===== config.mk =====
export PLATFORM = ihp-sg13g2
export DESIGN_NAME = seg7_scan_driver
export DESIGN_NICKNAME = d
export VERILOG_FILES = /design/src/rtl/seg7_scan_driver.sv
export SDC_FILE = /design/constraint.sdc
export NUM_CORES = 1
export LEC_CHECK = 0
export BUFFER_PORTS_ARGS = -buffer_cell sg13g2_buf_4
export CORE_ASPECT_RATIO = 2
export CORE_MARGIN = 20
export CORE_UTILIZATION = 40
export DETAILED_ROUTE_END_ITERATION = 10
export PLACE_DENSITY = 0.73
export SLEW_MARGIN = 20
export SYNTH_ARGS = -nofsm -noshare
export SYNTH_HDL_FRONTEND = slang
export SYNTH_SLANG_ARGS = --single-unit

===== constraint.sdc =====
create_clock -name clk -period 1.2 [get_ports clk]
set_clock_uncertainty 0.05 [all_clocks]
set_input_delay 0.12 -clock clk [delete_from_list [all_inputs] [get_ports clk]]
set_output_delay 0.12 -clock clk [all_outputs]
set_load 0.01 [all_outputs]

===== src/rtl/seg7_scan_driver.sv =====
// Three-digit multiplexed 7-segment driver with frame-synchronous update,
// leading-zero blanking, invalid-digit dashes and a stale-measurement timeout.
module seg7_scan_driver #(
    parameter int unsigned REFRESH_DIV  = 50000,
    parameter int unsigned DEAD_CYCLES  = 16,
    parameter int unsigned STALE_FRAMES = 200,
    parameter int unsigned ACTIVE_LOW   = 1
) (
    input  logic       clk,
    input  logic       rst,
    input  logic       upd,
    input  logic [3:0] bcd0,
    input  logic [3:0] bcd1,
    input  logic [3:0] bcd2,
    output logic [2:0] an,
    output logic [6:0] seg,
    output logic       stale
);

    localparam int unsigned DIV_W = $clog2(REFRESH_DIV);
    localparam int unsigned CNT_W = $clog2(STALE_FRAMES + 2);

    localparam logic [DIV_W-1:0] DIV_LAST = DIV_W'(REFRESH_DIV - 1);
    localparam logic [DIV_W-1:0] DEAD_END = DIV_W'(DEAD_CYCLES);
    localparam logic [CNT_W-1:0] CNT_MAX  = CNT_W'(STALE_FRAMES);
    localparam logic             INV      = (ACTIVE_LOW != 0);
    localparam logic [2:0]       AN_OFF   = {3{INV}};
    localparam logic [6:0]       SEG_OFF  = {7{INV}};
    localparam logic [6:0]       SEG_DASH = 7'h40;

    logic [DIV_W-1:0] div_q, div_d;
    logic [1:0]       idx_q, idx_d;
    logic [11:0]      pend_q, pend_d;
    logic             pend_v_q, pend_v_d;
    logic [11:0]      shown_q, shown_d;
    logic [CNT_W-1:0] frame_cnt_q, frame_cnt_d;
    logic             stale_q, stale_d;
    logic [2:0]       an_q, an_d;
    logic [6:0]       seg_q, seg_d;

    logic             wrap;
    logic             boundary;
    logic [3:0]       digit;
    logic             dead;
    logic             blank;
    logic [2:0]       an_act;
    logic [6:0]       seg_act;

    function automatic logic [6:0] seg_decode(input logic [3:0] d);
        case (d)
            4'd0:    seg_decode = 7'h3F;
            4'd1:    seg_decode = 7'h06;
            4'd2:    seg_decode = 7'h5B;
            4'd3:    seg_decode = 7'h4F;
            4'd4:    seg_decode = 7'h66;
            4'd5:    seg_decode = 7'h6D;
            4'd6:    seg_decode = 7'h7D;
            4'd7:    seg_decode = 7'h07;
            4'd8:    seg_decode = 7'h7F;
            4'd9:    seg_decode = 7'h6F;
            default: seg_decode = SEG_DASH;
        endcase
    endfunction

    always_ff @(posedge clk) begin
        if (rst) begin
            div_q       <= '0;
            idx_q       <= '0;
            pend_q      <= '0;
            pend_v_q    <= 1'b0;
            shown_q     <= '0;
            frame_cnt_q <= '0;
            stale_q     <= 1'b1;
            an_q        <= AN_OFF;
            seg_q       <= SEG_OFF;
        end else begin
            div_q       <= div_d;
            idx_q       <= idx_d;
            pend_q      <= pend_d;
            pend_v_q    <= pend_v_d;
            shown_q     <= shown_d;
            frame_cnt_q <= frame_cnt_d;
            stale_q     <= stale_d;
            an_q        <= an_d;
            seg_q       <= seg_d;
        end
    end

    // Slot timer, pending capture and frame-boundary transfer / timeout.
    always_comb begin
        div_d       = div_q + DIV_W'(1);
        idx_d       = idx_q;
        pend_d      = pend_q;
        pend_v_d    = pend_v_q;
        shown_d     = shown_q;
        frame_cnt_d = frame_cnt_q;
        stale_d     = stale_q;

        wrap     = (div_q == DIV_LAST);
        boundary = wrap && (idx_q == 2'd2);

        if (wrap) begin
            div_d = '0;
            idx_d = (idx_q == 2'd2) ? 2'd0 : idx_q + 2'd1;
        end

        if (upd) begin
            pend_d   = {bcd2, bcd1, bcd0};
            pend_v_d = 1'b1;
        end

        if (boundary) begin
            if (upd || pend_v_q) begin
                shown_d     = upd ? {bcd2, bcd1, bcd0} : pend_q;
                pend_v_d    = 1'b0;
                stale_d     = 1'b0;
                frame_cnt_d = '0;
            end else begin
                if (frame_cnt_q != CNT_MAX) begin
                    frame_cnt_d = frame_cnt_q + CNT_W'(1);
                end
                if ((STALE_FRAMES != 0) && (frame_cnt_d == CNT_MAX)) begin
                    stale_d = 1'b1;
                end
            end
        end
    end

    // Digit content for the current slot; registered into an/seg.
    always_comb begin
        case (idx_q)
            2'd1:    digit = shown_q[7:4];
            2'd2:    digit = shown_q[11:8];
            default: digit = shown_q[3:0];
        endcase

        dead  = (div_q < DEAD_END);
        blank = ((idx_q == 2'd2) && (shown_q[11:8] == 4'd0)) ||
                ((idx_q == 2'd1) && (shown_q[11:4] == 8'd0));

        an_act  = '0;
        seg_act = '0;
        if (!dead) begin
            if (stale_q || (digit > 4'd9)) begin
                an_act  = 3'b001 << idx_q;
                seg_act = SEG_DASH;
            end else if (!blank) begin
                an_act  = 3'b001 << idx_q;
                seg_act = seg_decode(digit);
            end
        end

        an_d  = an_act ^ AN_OFF;
        seg_d = seg_act ^ SEG_OFF;
    end

    assign an    = an_q;
    assign seg   = seg_q;
    assign stale = stale_q;

endmodule

==> results.md, run 1 <==
- Status: finished, violations left
- Failing checks: fanout limit, setup timing
- Cell with the largest stage delay on the worst path: sg13g2_nor4_2
- Share of synthesized area occupied by flip-flops and latches: 52.5%
- Metal3 wire length: 3210 um
- DRT Metal2 WL: 6580 um
- Final Cycle Share: 107%
- Final count of hold timing violations: 0
- Count of clock tree sinks: 62
- Final critical path time including I/O delays and setup: 1.28 ns
- RSZ-0062 raised after global routing: yes
- Relative max-transition margin: 84.4%
- Critical Path, Cell by Cell: nor4_2 -> nand2_2 -> buf_1 -> nor3_2 -> buf_1 -> mux2_1 -> nor2b_1
- Total routed wirelength: 10000 um
- Crit path launch type: register
- Worst endpoint data arrival time: 1.41 ns
- Post-route DRC violation count: 0
- Power Dens Cells: 730 nW/um2
- Height of the chip: 210 um
- Area Overhead vs Synth: 38.6%
- Cell area after technology mapping: 5780 um2
- Die outline area: 26300 um2
- DR WL Metal4: 183 um
- Insertion delay of the later-clocked pin in the worst-skew pair: around 0.3 ns
- Cell family with the largest share of critical-path delay: simple AND/OR/NAND/NOR gates
- Endpoint required time on the critical path: around 1.3 ns
- Overall global routing resource usage: 5.41%
- CTS tree: built
- Endpoint type of the worst setup path: register
- Bufs and invs on worst path: 2
- Clock transition at the registers of the reported paths: ~0.030 ns
- Number of synthesis warnings: 1
- Number of fillers in the final layout: 739
- Net total in the final layout: 494
- Highest net fanout along the worst path: 3
- Setup Crit Path Kind: register to register
- Worst hold path class: input port to register
- Synthesized instance count: 322
- Largest stage delay, worst path: 0.24 ns
- Number of hold buffers added after cts: 0
- Highest signal layer in the routed design: Metal5
- Final GP Congestion: 0.484
- Distinct cell type count of the synthesized netlist: 36
- Number of max-cap violations: 0
- Core Region: 14100 um2
- Root buffer selected by CTS: sg13g2_buf_8
- Wire length of the first global-routing pass: 15600 um
- Maximum root-to-sink buffer count: 2
- Leak: between 400 and 500 nW
- Total via count in the routed design: 2587
- Die width: 125 um
- Cell type with the highest occurrence count on the critical path: sg13g2_buf_1
- Tap cells: 0
- Antenna violation net count after detailed routing: 0
- Largest net degree at the start of global routing: 17
- Worst vdd rail ir drop: 0.00513 V
- Total Power Consumption: 0.00585 W
- Number of DRC markers after the initial detailed-route iteration: 87
- Worst Setup Slack, final: -0.0796 ns
- Number of antenna diodes: 0
- Post-Route Setup TNS: -0.729 ns
- First-pass DRT Iterations: 4
- Fmax: between 0.7 and 0.8 GHz
- Number of global-route vias before repair: 2487
- Setup violators final: 28
- Transition time at the pin with the least slew margin: a little under 0.4 ns
- Standard-cell row count: 44
- Number of buffers added by the clock tree synthesis step: 17
- Post-DP HPWL: between 7000 and 8000 um
- Post-synthesis sequential element count: 62
- Wire length per cell: 20.3 um
- Number of max-fanout violations in the final report: 1
- Antenna violations before repair: 0
- Total congestion overflow: 0
- Input/output buffers: 25
- Ports placed on the boundary: 26
- H-tree levels: 4
- Effective utilization at floorplan: 41.1%
- Average footprint of a synthesized cell: approximately 18 um2
- Share of layout cells above drive strength 1: a little over a fifth
- Share of the core filled with cells: 57.0%
- Routed via count divided by cell count: approximately 5.3
- Final number of max-transition violations: 0
[timing repair]
action	CTS	global route
pin swaps	8	50
resized for setup	6	43
setup buffers	6	18
endpoints found under the setup margin	12	45
[routing by layer]
metal | vias to the layer above | global-route usage, %
Metal2 | 1126 | 16.5
Metal3 | 47 | 6.37
Metal1 | 1411 | -
Metal4 | 3 | 0
Metal5 | - | 0
[state kept, by name (all words and copies together), names as in the netlist]
name,count
seg,7
div_q,16
stale,1
pend_q,12
idx_q,2
frame_cnt_q,8
an,3
pend_v_q,1
shown_q,12
[through the flow]
step | worst slack [ns] | hold slack, ns | instance area [um2] | cells
global placement | -0.00440 | 0.254 | 6760 | 436
finish | -0.0796 | 0.0544 | 8010 | 492
detailed placement | -0.0556 | 0.259 | 6760 | 436
CTS | -0.000467 | 0.0331 | 7680 | 474
global route | -0.145 | 0.0544 | 8010 | 492
floorplan | -0.0139 | 0.233 | 6230 | 383
[cell usage after synthesis]
cell type	instances	area, um2
sg13g2_or4_1	2	29.0
sg13g2_and2_1	5	45.4
sg13g2_inv_1	31	169
sg13g2_buf_16	1	45.4
sg13g2_xnor2_1	7	102
sg13g2_buf_2	5	45.4
sg13g2_nor2b_2	1	12.7
sg13g2_a221oi_1	1	14.5
sg13g2_and4_1	2	29.0
sg13g2_mux2_1	27	490
sg13g2_a22oi_1	13	141
sg13g2_nand3b_1	1	12.7
sg13g2_and3_1	1	12.7
sg13g2_buf_1	6	43.5
sg13g2_nor3_1	4	36.3
sg13g2_nor2b_1	8	72.6
sg13g2_or2_1	3	27.2
sg13g2_nor3_2	2	32.7
sg13g2_nand4_1	15	163
sg13g2_a21oi_1	13	118
sg13g2_nand3_1	14	127
sg13g2_dfrbpq_1	62	3040
sg13g2_o21ai_1	11	99.8
sg13g2_buf_4	3	43.5
sg13g2_xor2_1	10	145
sg13g2_buf_8	2	47.2
sg13g2_nand2b_1	17	154
sg13g2_nand2b_2	1	14.5
sg13g2_nand2_1	14	102
sg13g2_nor4_2	3	65.3
sg13g2_tiehi	1	7.26
sg13g2_nor4_1	4	43.5
sg13g2_nor2_1	28	203
sg13g2_or2_2	1	10.9
sg13g2_or3_1	1	12.7
sg13g2_a21o_1	2	25.4
[power by group]
group / switching (W) / total [W] / internal [W]
clock network: 0.000770 / 0.00289 / 0.00212
logic: 0.0000878 / 0.000170 / 0.0000818
registers: 0.00000760 / 0.00279 / 0.00279
[layout by cell type, fill, tap and decap left out, types with 12 or more instances in the layout]
cell type        netlist  layout
sg13g2_a22oi_1        13      13
sg13g2_mux2_1         27      26
sg13g2_nand2b_1       17      15
sg13g2_tiehi           1      62
sg13g2_buf_4           3      29
sg13g2_buf_1           6      62
sg13g2_nand4_1        15      15
sg13g2_nor2_1         28      13
sg13g2_nor2_2          0      15
sg13g2_dfrbpq_1       62      52
sg13g2_buf_16          1      16
sg13g2_inv_1          31      33
sg13g2_nand2_1        14      12
sg13g2_a21oi_1        13      13
sg13g2_nand3_1        14      14
[final cells by class]
cell class              instances  area (um2)  share of cell area [%]
flip-flops and latches         62        3060                    38.1
multi-input cells             211        2430                    30.3
repair buffers                 94        1050                    13.1
clock buffers                  30         844                    10.5
tie cells                      62         450                    5.62
inverters                      31         169                    2.11
clock inverters                 2        10.9                   0.136
[tightest hold or removal path, cell delays in order]
cell	delay [ns]
sg13g2_buf_4	0.06
sg13g2_mux2_1	0.11
sg13g2_nand2b_1	0.05
sg13g2_inv_1	0.03
[final timing paths]
check,from,end,slack (ns),cells after the start
worst max register to register,div_q[12],idx_q[1],-0.08,7
worst min-delay path,bcd0[0],pend_q[0],0.05,4
worst min register to register,shown_q[0],shown_q[0],0.27,2
worst max-delay path,div_q[12],idx_q[1],-0.08,7
[cells by family (layout without fill, tap and decap cells)]
logic type | after synthesis | count (layout) | synth area share, %
AO/OA/AOI/OAI | 40 | 40 | 6.90
XOR/XNOR | 17 | 17 | 4.27
buffers and inverters | 48 | 157 | 6.81
flip-flops | 62 | 62 | 52.5
multiplexers | 27 | 27 | 8.48
other | 1 | 62 | 0.126
AND/OR/NAND/NOR | 127 | 127 | 20.9
No activity file was read; power rests on OpenSTA's default activity.
==> run 2: changes to the inputs <==
--- a/config.mk
+++ b/config.mk
@@ -8,9 +8,9 @@
 export BUFFER_PORTS_ARGS = -buffer_cell sg13g2_buf_4
 export CORE_ASPECT_RATIO = 2
 export CORE_MARGIN = 20
-export CORE_UTILIZATION = 40
+export CORE_UTILIZATION = 45
 export DETAILED_ROUTE_END_ITERATION = 10
-export PLACE_DENSITY = 0.73
+export PLACE_DENSITY = 0.76
 export SLEW_MARGIN = 20
 export SYNTH_ARGS = -nofsm -noshare
 export SYNTH_HDL_FRONTEND = slang
==> constraint.sdc (replaced) <==
create_clock -name clk -period 1.4 [get_ports clk]
set_clock_uncertainty 0.05 [all_clocks]
set_input_delay 0.14 -clock clk [delete_from_list [all_inputs] [get_ports clk]]
set_output_delay 0.14 -clock clk [all_outputs]
set_load 0.01 [all_outputs]
==> run 2 against run 1 <==
  * The flow finishes with violations (fanout limit)
  * Cell count is 9.8% lower
  * Non-clock buffer count down 35
  * Clock power shrank 19%
  * Via count decreased by 4.6%
  * Register-to-register slack gained 0.18 ns
  * Cell area shrank 7.3%
  * Clock-buffer cell count decreased by 13
  * Core utilization grew 3.1 points
  * Sequential power decreased by 14%
  * Critical endpoint is now seg[4]
  * Largest cell class unchanged
  * Highest routed layer is now Metal4
==> results.md, run 2 (synthesis gave the netlist of run 1 again) <==
- Status: finished, violations left (unchanged)
- Failing checks: fanout limit (was fanout limit, setup timing)
- Register-to-register setup slack: 0.10 ns (was -0.08 ns)
- Number of buffers added by the clock tree synthesis step: 17 (unchanged)
- Final critical path time including I/O delays and setup: 1.30 ns (was 1.28 ns)
- Die outline area: 24100 um2 (was 26300 um2)
- Crit path launch type: register (unchanged)
- Endpoint of the lowest-slack register-to-register path: seg[4] (was idx_q[1])
- Maximum root-to-sink buffer count: 2 (unchanged)
- CTS tree: built (unchanged)
- Count of clock tree sinks: 62 (unchanged)
- Post-route DRC violation count: 0 (unchanged)
- Core Region: 12300 um2 (was 14100 um2)
- Worst hold path class: input port to register (unchanged)
- Worst endpoint data arrival time: 1.41 ns (about the same)
- Number of global-route vias before repair: 2360 (was 2487)
- Startpoint of the worst register-to-register path: idx_q[1] (was div_q[12])
- Insertion delay of the later-clocked pin in the worst-skew pair: 0.29 ns (was 0.30 ns)
- Wire length per cell: 21.0 um (was 20.3 um)
- Antenna violations before repair: 0 (unchanged)
- Leak: 356 nW (was 436 nW)
- Final count of hold timing violations: 0 (unchanged)
- Wire length of the first global-routing pass: 14700 um (was 15600 um)
- Flip-flop count of the largest register after layout: 16 (unchanged)
- Final number of max-transition violations: 0 (unchanged)
- Top library cells by usage in the layout, fill and taps aside: 62 x sg13g2_dfrbpq_1, 62 x sg13g2_tiehi, 33 x sg13g2_inv_1, 28 x sg13g2_nor2_1 (was 62 x sg13g2_tiehi, 62 x sg13g2_buf_1, 52 x sg13g2_dfrbpq_1, 33 x sg13g2_inv_1, 29 x sg13g2_buf_4)
- Endpoint type of the worst setup path: register (unchanged)
- Routed via count divided by cell count: 5.56 (was 5.26)
- Largest net degree at the start of global routing: 17 (unchanged)
- Power Dens Cells: 652 nW/um2 (was 730 nW/um2)
- Overall global routing resource usage: 5.74% (was 5.41%)
- Standard-cell row count: 41 (was 44)
- Height of the chip: 200 um (was 210 um)
- Number of max-cap violations: 0 (unchanged)
- Number of max-fanout violations in the final report: 1 (unchanged)
- Tap cells: 0 (unchanged)
- Fmax: 0.770 GHz (was 0.782 GHz)
- Number of antenna diodes: 0 (unchanged)
- Clock transition at the registers of the reported paths: 0.03 ns (about the same)
- Input/output buffers: 25 (unchanged)
- Setup violators final: 0 (was 28)
- Total congestion overflow: 0 (unchanged)
- Worst Hold Margin: 0.0789 ns (was 0.0544 ns)
- Area Overhead vs Synth: 28.5% (was 38.6%)
- Worst setup path startpoint: idx_q[1] (was div_q[12])
- Final Cycle Share: 92.8% (was 107%)
- Total Power Consumption: 0.00485 W (was 0.00585 W)
- Die width: 120 um (was 125 um)
- Capture point of the worst path: seg[4] (was idx_q[1])
- First-pass DRT Iterations: 4 (unchanged)
- Transition time at the pin with the least slew margin: 0.302 ns (was 0.391 ns)
- Net total in the final layout: 459 (was 494)
- Source of the worst hold timing path: bcd2[0] (was bcd0[0])
- R2r worst-path depth: 5 (was 7)
- Register name with the most flops: div_q (unchanged)
- Regs by FF count: div_q (16), pend_q (12), shown_q (12) (unchanged)
- Final GP Congestion: 0.476 (was 0.484)
- Number of DRC markers after the initial detailed-route iteration: 172 (was 87)
- Relative max-transition margin: 88.0% (was 84.4%)
- Setup Crit Path Kind: register to register (unchanged)
- Endpoint required time on the critical path: 1.51 ns (was 1.33 ns)
- Post-DP HPWL: 7240 um (was 7250 um)
- Ports placed on the boundary: 26 (unchanged)
- Total routed wirelength: 9310 um (was 10000 um)
- Total via count in the routed design: 2469 (was 2587)
- Worst vdd rail ir drop: 0.0112 V (was 0.00513 V)
- Highest net fanout along the worst path: 8 (was 3)
- H-tree levels: 4 (unchanged)
- Antenna violation net count after detailed routing: 0 (unchanged)
- Root buffer selected by CTS: sg13g2_buf_8 (unchanged)
- Effective utilization at floorplan: 46.8% (was 41.1%)
- Share of layout cells above drive strength 1: 12.8% (was 20.9%)
run 2: cell count changes in the layout (fill, tap and decap cells not counted), moves of 4 or more:
cell             before  now
sg13g2_buf_8         10    3
sg13g2_dfrbpq_2      10    0
sg13g2_nor2_1        13   28
sg13g2_buf_2          7    3
sg13g2_nor2_2        15    0
sg13g2_dfrbpq_1      52   62
sg13g2_buf_1         62   26
run 2: worst min path at each step:
stage,endpoint,slack [ns],cells after the start
2_1_floorplan,shown_q[6],0.23,2
3_3_place_gp,shown_q[8],0.25,2
3_5_place_dp,idx_q[0],0.26,2
4_1_cts,pend_q[4],0.05,4
5_1_grt,pend_q[8],0.07,4
6_report,pend_q[8],0.08,4
run 2: stage by stage:
step	std cells	utilization (%)	TNS [ns]	cell area (um2)	setup WS, ns
6_report	444	60.2	0	7430	0.101
5_1_grt	444	60.2	-0.00858	7430	-0.00630
4_1_cts	442	59.9	0	7400	0.0278
3_3_place_gp	422	53.6	0	6620	0.0982
3_5_place_dp	422	53.6	0	6620	0.0366
2_1_floorplan	383	-	0	6220	0.132
run 2: report_power, final:
group          switching, W  total, W  internal (W)
Combinational     0.0000663  0.000127     0.0000606
Sequential       0.00000915   0.00239       0.00239
Clock              0.000617   0.00233       0.00171
Total              0.000692   0.00485       0.00416
run 2: routing by layer:
layer / track usage (%) / wire [um] / vias up
Metal1: - / - / 1328
Metal3: 6.96 / 3220 / 83
Metal2: 17.0 / 5440 / 1058
Metal5: 0 / 0 / -
Metal4: 0.238 / 646 / 0
run 2: cell type report:
class                   instances  area (um2)
inverters                      31         169
fillers                       641        4920
repair buffers                 59         671
tie cells                      62         450
clock buffers                  17         749
flip-flops and latches         62        3040
clock inverters                 2        10.9
multi-input cells             211        2340
run 2: repair_timing:
action / 4_1_cts / 5_1_grt
hold endpoints to repair: 2 / 0
resized for setup: 0 / 3
setup buffers: 0 / 2
hold buffers: 1 / 0
setup endpoints to repair: 0 / 22
run 2: critical path, cell delays in order (launching register included):
cell             delay, ns
sg13g2_dfrbpq_1       0.28
sg13g2_mux2_1         0.20
sg13g2_mux2_1         0.17
sg13g2_o21ai_1        0.18
sg13g2_and2_1         0.19
sg13g2_nand3b_1       0.10
==> run 3: changes to the inputs <==
--- a/config.mk
+++ b/config.mk
@@ -6,12 +6,13 @@
 export NUM_CORES = 1
 export LEC_CHECK = 0
 export BUFFER_PORTS_ARGS = -buffer_cell sg13g2_buf_4
+export CELL_PAD_IN_SITES_DETAIL_PLACEMENT = 1
+export CELL_PAD_IN_SITES_GLOBAL_PLACEMENT = 1
 export CORE_ASPECT_RATIO = 2
 export CORE_MARGIN = 20
 export CORE_UTILIZATION = 45
 export DETAILED_ROUTE_END_ITERATION = 10
-export PLACE_DENSITY = 0.76
-export SLEW_MARGIN = 20
+export PLACE_DENSITY = 0.88
 export SYNTH_ARGS = -nofsm -noshare
 export SYNTH_HDL_FRONTEND = slang
 export SYNTH_SLANG_ARGS = --single-unit
==> run 3 against run 2 <==
  * The run still ends with fanout limit unresolved
  * Cell area up 0.71%
  * Clock power up 2%
  * Register-to-register slack worse by 0.05 ns
  * First-iteration DRC count down 1.2%
  * Non-clock buffer count up 6
  * Combinational power up 9%
  * Core utilization up 0.43 points
  * Die area unchanged
  * Clock-buffer cell count unchanged
  * Hold slack better by 0.015 ns
  * Critical endpoint is now shown_q[8]
==> results.md, run 3 (synthesis gave the netlist of run 1 again) <==
- Status: finished, violations left (unchanged)
- Register-to-register setup slack: 0.05 ns (was 0.10 ns)
- Critical Path, Cell by Cell: nor4_2 -> buf_2 -> and2_2 -> nand4_1 -> buf_2 -> buf_1 -> buf_1 -> a22oi_1 (was mux2_1 -> mux2_1 -> o21ai_1 -> and2_1 -> nand3b_1)
- Relative contribution of the clock network to total power: 48.3% (was 48.0%)
- Number of buffers added by the clock tree synthesis step: 17 (unchanged)
- Final critical path time including I/O delays and setup: 1.35 ns (was 1.30 ns)
- Die width: 120 um (unchanged)
- Overall global routing resource usage: 7.80% (was 5.74%)
- Worst vdd rail ir drop: 0.00643 V (was 0.0112 V)
- Proportion of power drawn by combinational gates: 2.8% (was 2.6%)
- Die outline area: 24100 um2 (unchanged)
- Total via count in the routed design: 2628 (was 2469)
- H-tree levels: 4 (unchanged)
- Final Cycle Share: 96.2% (was 92.8%)
- Final design instance area without fill: 7480 um2 (was 7430 um2)
- Antenna violations before repair: 0 (unchanged)
- Relative max-transition margin: 86.7% (was 88.0%)
- Height of the chip: 200 um (unchanged)
- Setup Crit Path Kind: register to register (unchanged)
- Number of DRC markers after the initial detailed-route iteration: 170 (was 172)
- Register name with the most flops: div_q (unchanged)
- Number of max-fanout violations in the final report: 1 (unchanged)
- Place WS: 0.0343 ns (was 0.0366 ns)
- Largest net degree at the start of global routing: 17 (unchanged)
- R2r worst-path depth: 8 (was 5)
- Worst endpoint data arrival time: 1.45 ns (was 1.41 ns)
- Highest net fanout along the worst path: 4 (was 8)
- Core Region: 12300 um2 (unchanged)
- Setup violators final: 0 (unchanged)
- Internal Pwr Total: 0.00416 W (about the same)
- Cell family with the largest share of critical-path delay: simple AND/OR/NAND/NOR gates (was multiplexers)
- Failing checks: fanout limit (unchanged)
- Share of layout cells above drive strength 1: 13.8% (was 12.8%)
- Transition time at the pin with the least slew margin: 0.332 ns (was 0.302 ns)
- Worst hold path class: input port to register (unchanged)
- Endpoint of the lowest-slack register-to-register path: shown_q[8] (was seg[4])
- Standard-cell row count: 41 (unchanged)
- Worst Hold End: pend_q[6] (was pend_q[8])
- Post-route DRC violation count: 0 (unchanged)
- Effective utilization at floorplan: 46.8% (unchanged)
- Switching power: 0.000745 W (was 0.000692 W)
- Maximum root-to-sink buffer count: 2 (unchanged)
- Bufs and invs on worst path: 4 (was 0)
- Total routed wirelength: 12900 um (was 9310 um)
- Total Power Consumption: 0.00490 W (was 0.00485 W)
- Worst Setup Slack, final: 0.0535 ns (was 0.101 ns)
- Wire length per cell: 28.8 um (was 21.0 um)
- Final number of max-transition violations: 0 (unchanged)
- Area Overhead vs Synth: 29.4% (was 28.5%)
- Regs by FF count: div_q (16), pend_q (12), shown_q (12) (unchanged)
- Ports placed on the boundary: 26 (unchanged)
- Antenna violation net count after detailed routing: 0 (unchanged)
- Largest stage delay, worst path: 0.18 ns (was 0.28 ns)
- Fmax: 0.743 GHz (was 0.770 GHz)
- Final GP Congestion: 0.461 (was 0.476)
- Crit path launch type: register (unchanged)
- Number of max-cap violations: 0 (unchanged)
- Final count of hold timing violations: 0 (unchanged)
- Tap cells: 0 (unchanged)
- CTS tree: built (unchanged)
- Cell with the largest stage delay on the worst path: sg13g2_dfrbpq_1 (unchanged)
- Placed cell area: 6620 um2 (unchanged)
- Number of antenna diodes: 0 (unchanged)
- Power Dens Cells: 655 nW/um2 (was 652 nW/um2)
- Seq pwr share: 48.9% (was 49.4%)
- Leak: 301 nW (was 356 nW)
- Post-Route Setup TNS: 0 ns (unchanged)
- Number of global-route vias before repair: 2714 (was 2360)
- Most common cell after layout, fill and taps aside: sg13g2_tiehi
- Endpoint required time on the critical path: 1.50 ns (was 1.51 ns)
- Wire length of the first global-routing pass: 19600 um (was 14700 um)
- Top library cells by usage in the layout, fill and taps aside: 62 x sg13g2_tiehi, 61 x sg13g2_dfrbpq_1, 33 x sg13g2_inv_1, 30 x sg13g2_buf_1, 28 x sg13g2_nor2_1 (was 62 x sg13g2_dfrbpq_1, 62 x sg13g2_tiehi, 33 x sg13g2_inv_1, 28 x sg13g2_nor2_1)
- Flip-flop count of the largest register after layout: 16 (unchanged)
- Routed via count divided by cell count: 5.84 (was 5.56)
- Post-DP HPWL: 8580 um (was 7240 um)
- Startpoint of the worst register-to-register path: div_q[13] (was idx_q[1])
- Sw frac: 15.2% (was 14.3%)
- Insertion delay of the later-clocked pin in the worst-skew pair: 0.29 ns (about the same)
- Total congestion overflow: 0 (unchanged)
- Count of clock tree sinks: 62 (unchanged)
- Endpoint type of the worst setup path: register (unchanged)
- Clock transition at the registers of the reported paths: 0.03 ns (about the same)
- Input/output buffers: 25 (unchanged)
- Net total in the final layout: 465 (was 459)
- Root buffer selected by CTS: sg13g2_buf_8 (unchanged)
- First-pass DRT Iterations: 4 (unchanged)
- Source of the worst hold timing path: bcd1[2] (was bcd2[0])
- Min-Delay Path Depth: 4 (unchanged)
[run 3: power by group through the flow]
stage	sequential (W)	clock (W)	combinational (W)
3_3_place_gp	0.00241	0	0.000122
3_5_place_dp	0.00241	0	0.000125
4_1_cts	0.00240	0.00239	0.000133
5_1_grt	0.00240	0.00249	0.000153
2_1_floorplan	0.00241	0	0.0000857
6_report	0.00240	0.00237	0.000139
[run 3: worst max-delay path by stage]
stage                     startpoint           to  slack (ns)  depth (start not counted)
after floorplan             idx_q[1]       seg[4]        0.13                          8
after global placement      idx_q[1]       seg[4]        0.09                          6
final                      div_q[13]   shown_q[8]        0.05                          8
after detailed placement   div_q[10]  shown_q[10]        0.03                          7
after global routing       div_q[13]   shown_q[5]       -0.08                          8
after CTS                  div_q[10]  shown_q[10]       0.005                          7
[run 3: metal layers]
metal / up-vias / GRT usage (%) / part of all wire [%] / routed length (um)
Metal2: 1205 / 24.6 / 66 / 8510
Metal1: 1348 / - / - / -
Metal3: 75 / 7.82 / 28 / 3690
Metal4: 0 / 1.07 / 5.7 / 744
Metal5: - / 0 / 0 / 0
[run 3: tightest hold or removal path, stage by stage]
cell	delay (ns)
sg13g2_buf_4	0.06
sg13g2_mux2_1	0.11
sg13g2_nand2b_1	0.06
sg13g2_inv_1	0.03
[run 3: repair_timing]
action | 4_1_cts | 5_1_grt
hold buffers | 1 | 0
pin swaps | 1 | 5
resized for setup | 1 | 6
setup buffers | 1 | 7
endpoints found under the setup margin | 7 | 23
hold endpoints to repair | 1 | 0
[run 3: per-stage QoR]
step,std cells,hold slack [ns],util (%)
2_1_floorplan,383,0.233,-
3_3_place_gp,422,0.244,53.6
3_5_place_dp,422,0.253,53.6
4_1_cts,443,0.0665,60.0
5_1_grt,450,0.0422,60.6
6_report,450,0.0937,60.6
[run 3: cell type report]
class / count / area (um2)
Fill cell: 806 / 4870
Sequential cell: 62 / 3040
Multi-Input combinational cell: 211 / 2350
Clock buffer: 17 / 749
Timing Repair Buffer: 65 / 719
Tie cell: 62 / 450
Inverter: 31 / 169
Clock inverter: 2 / 10.9
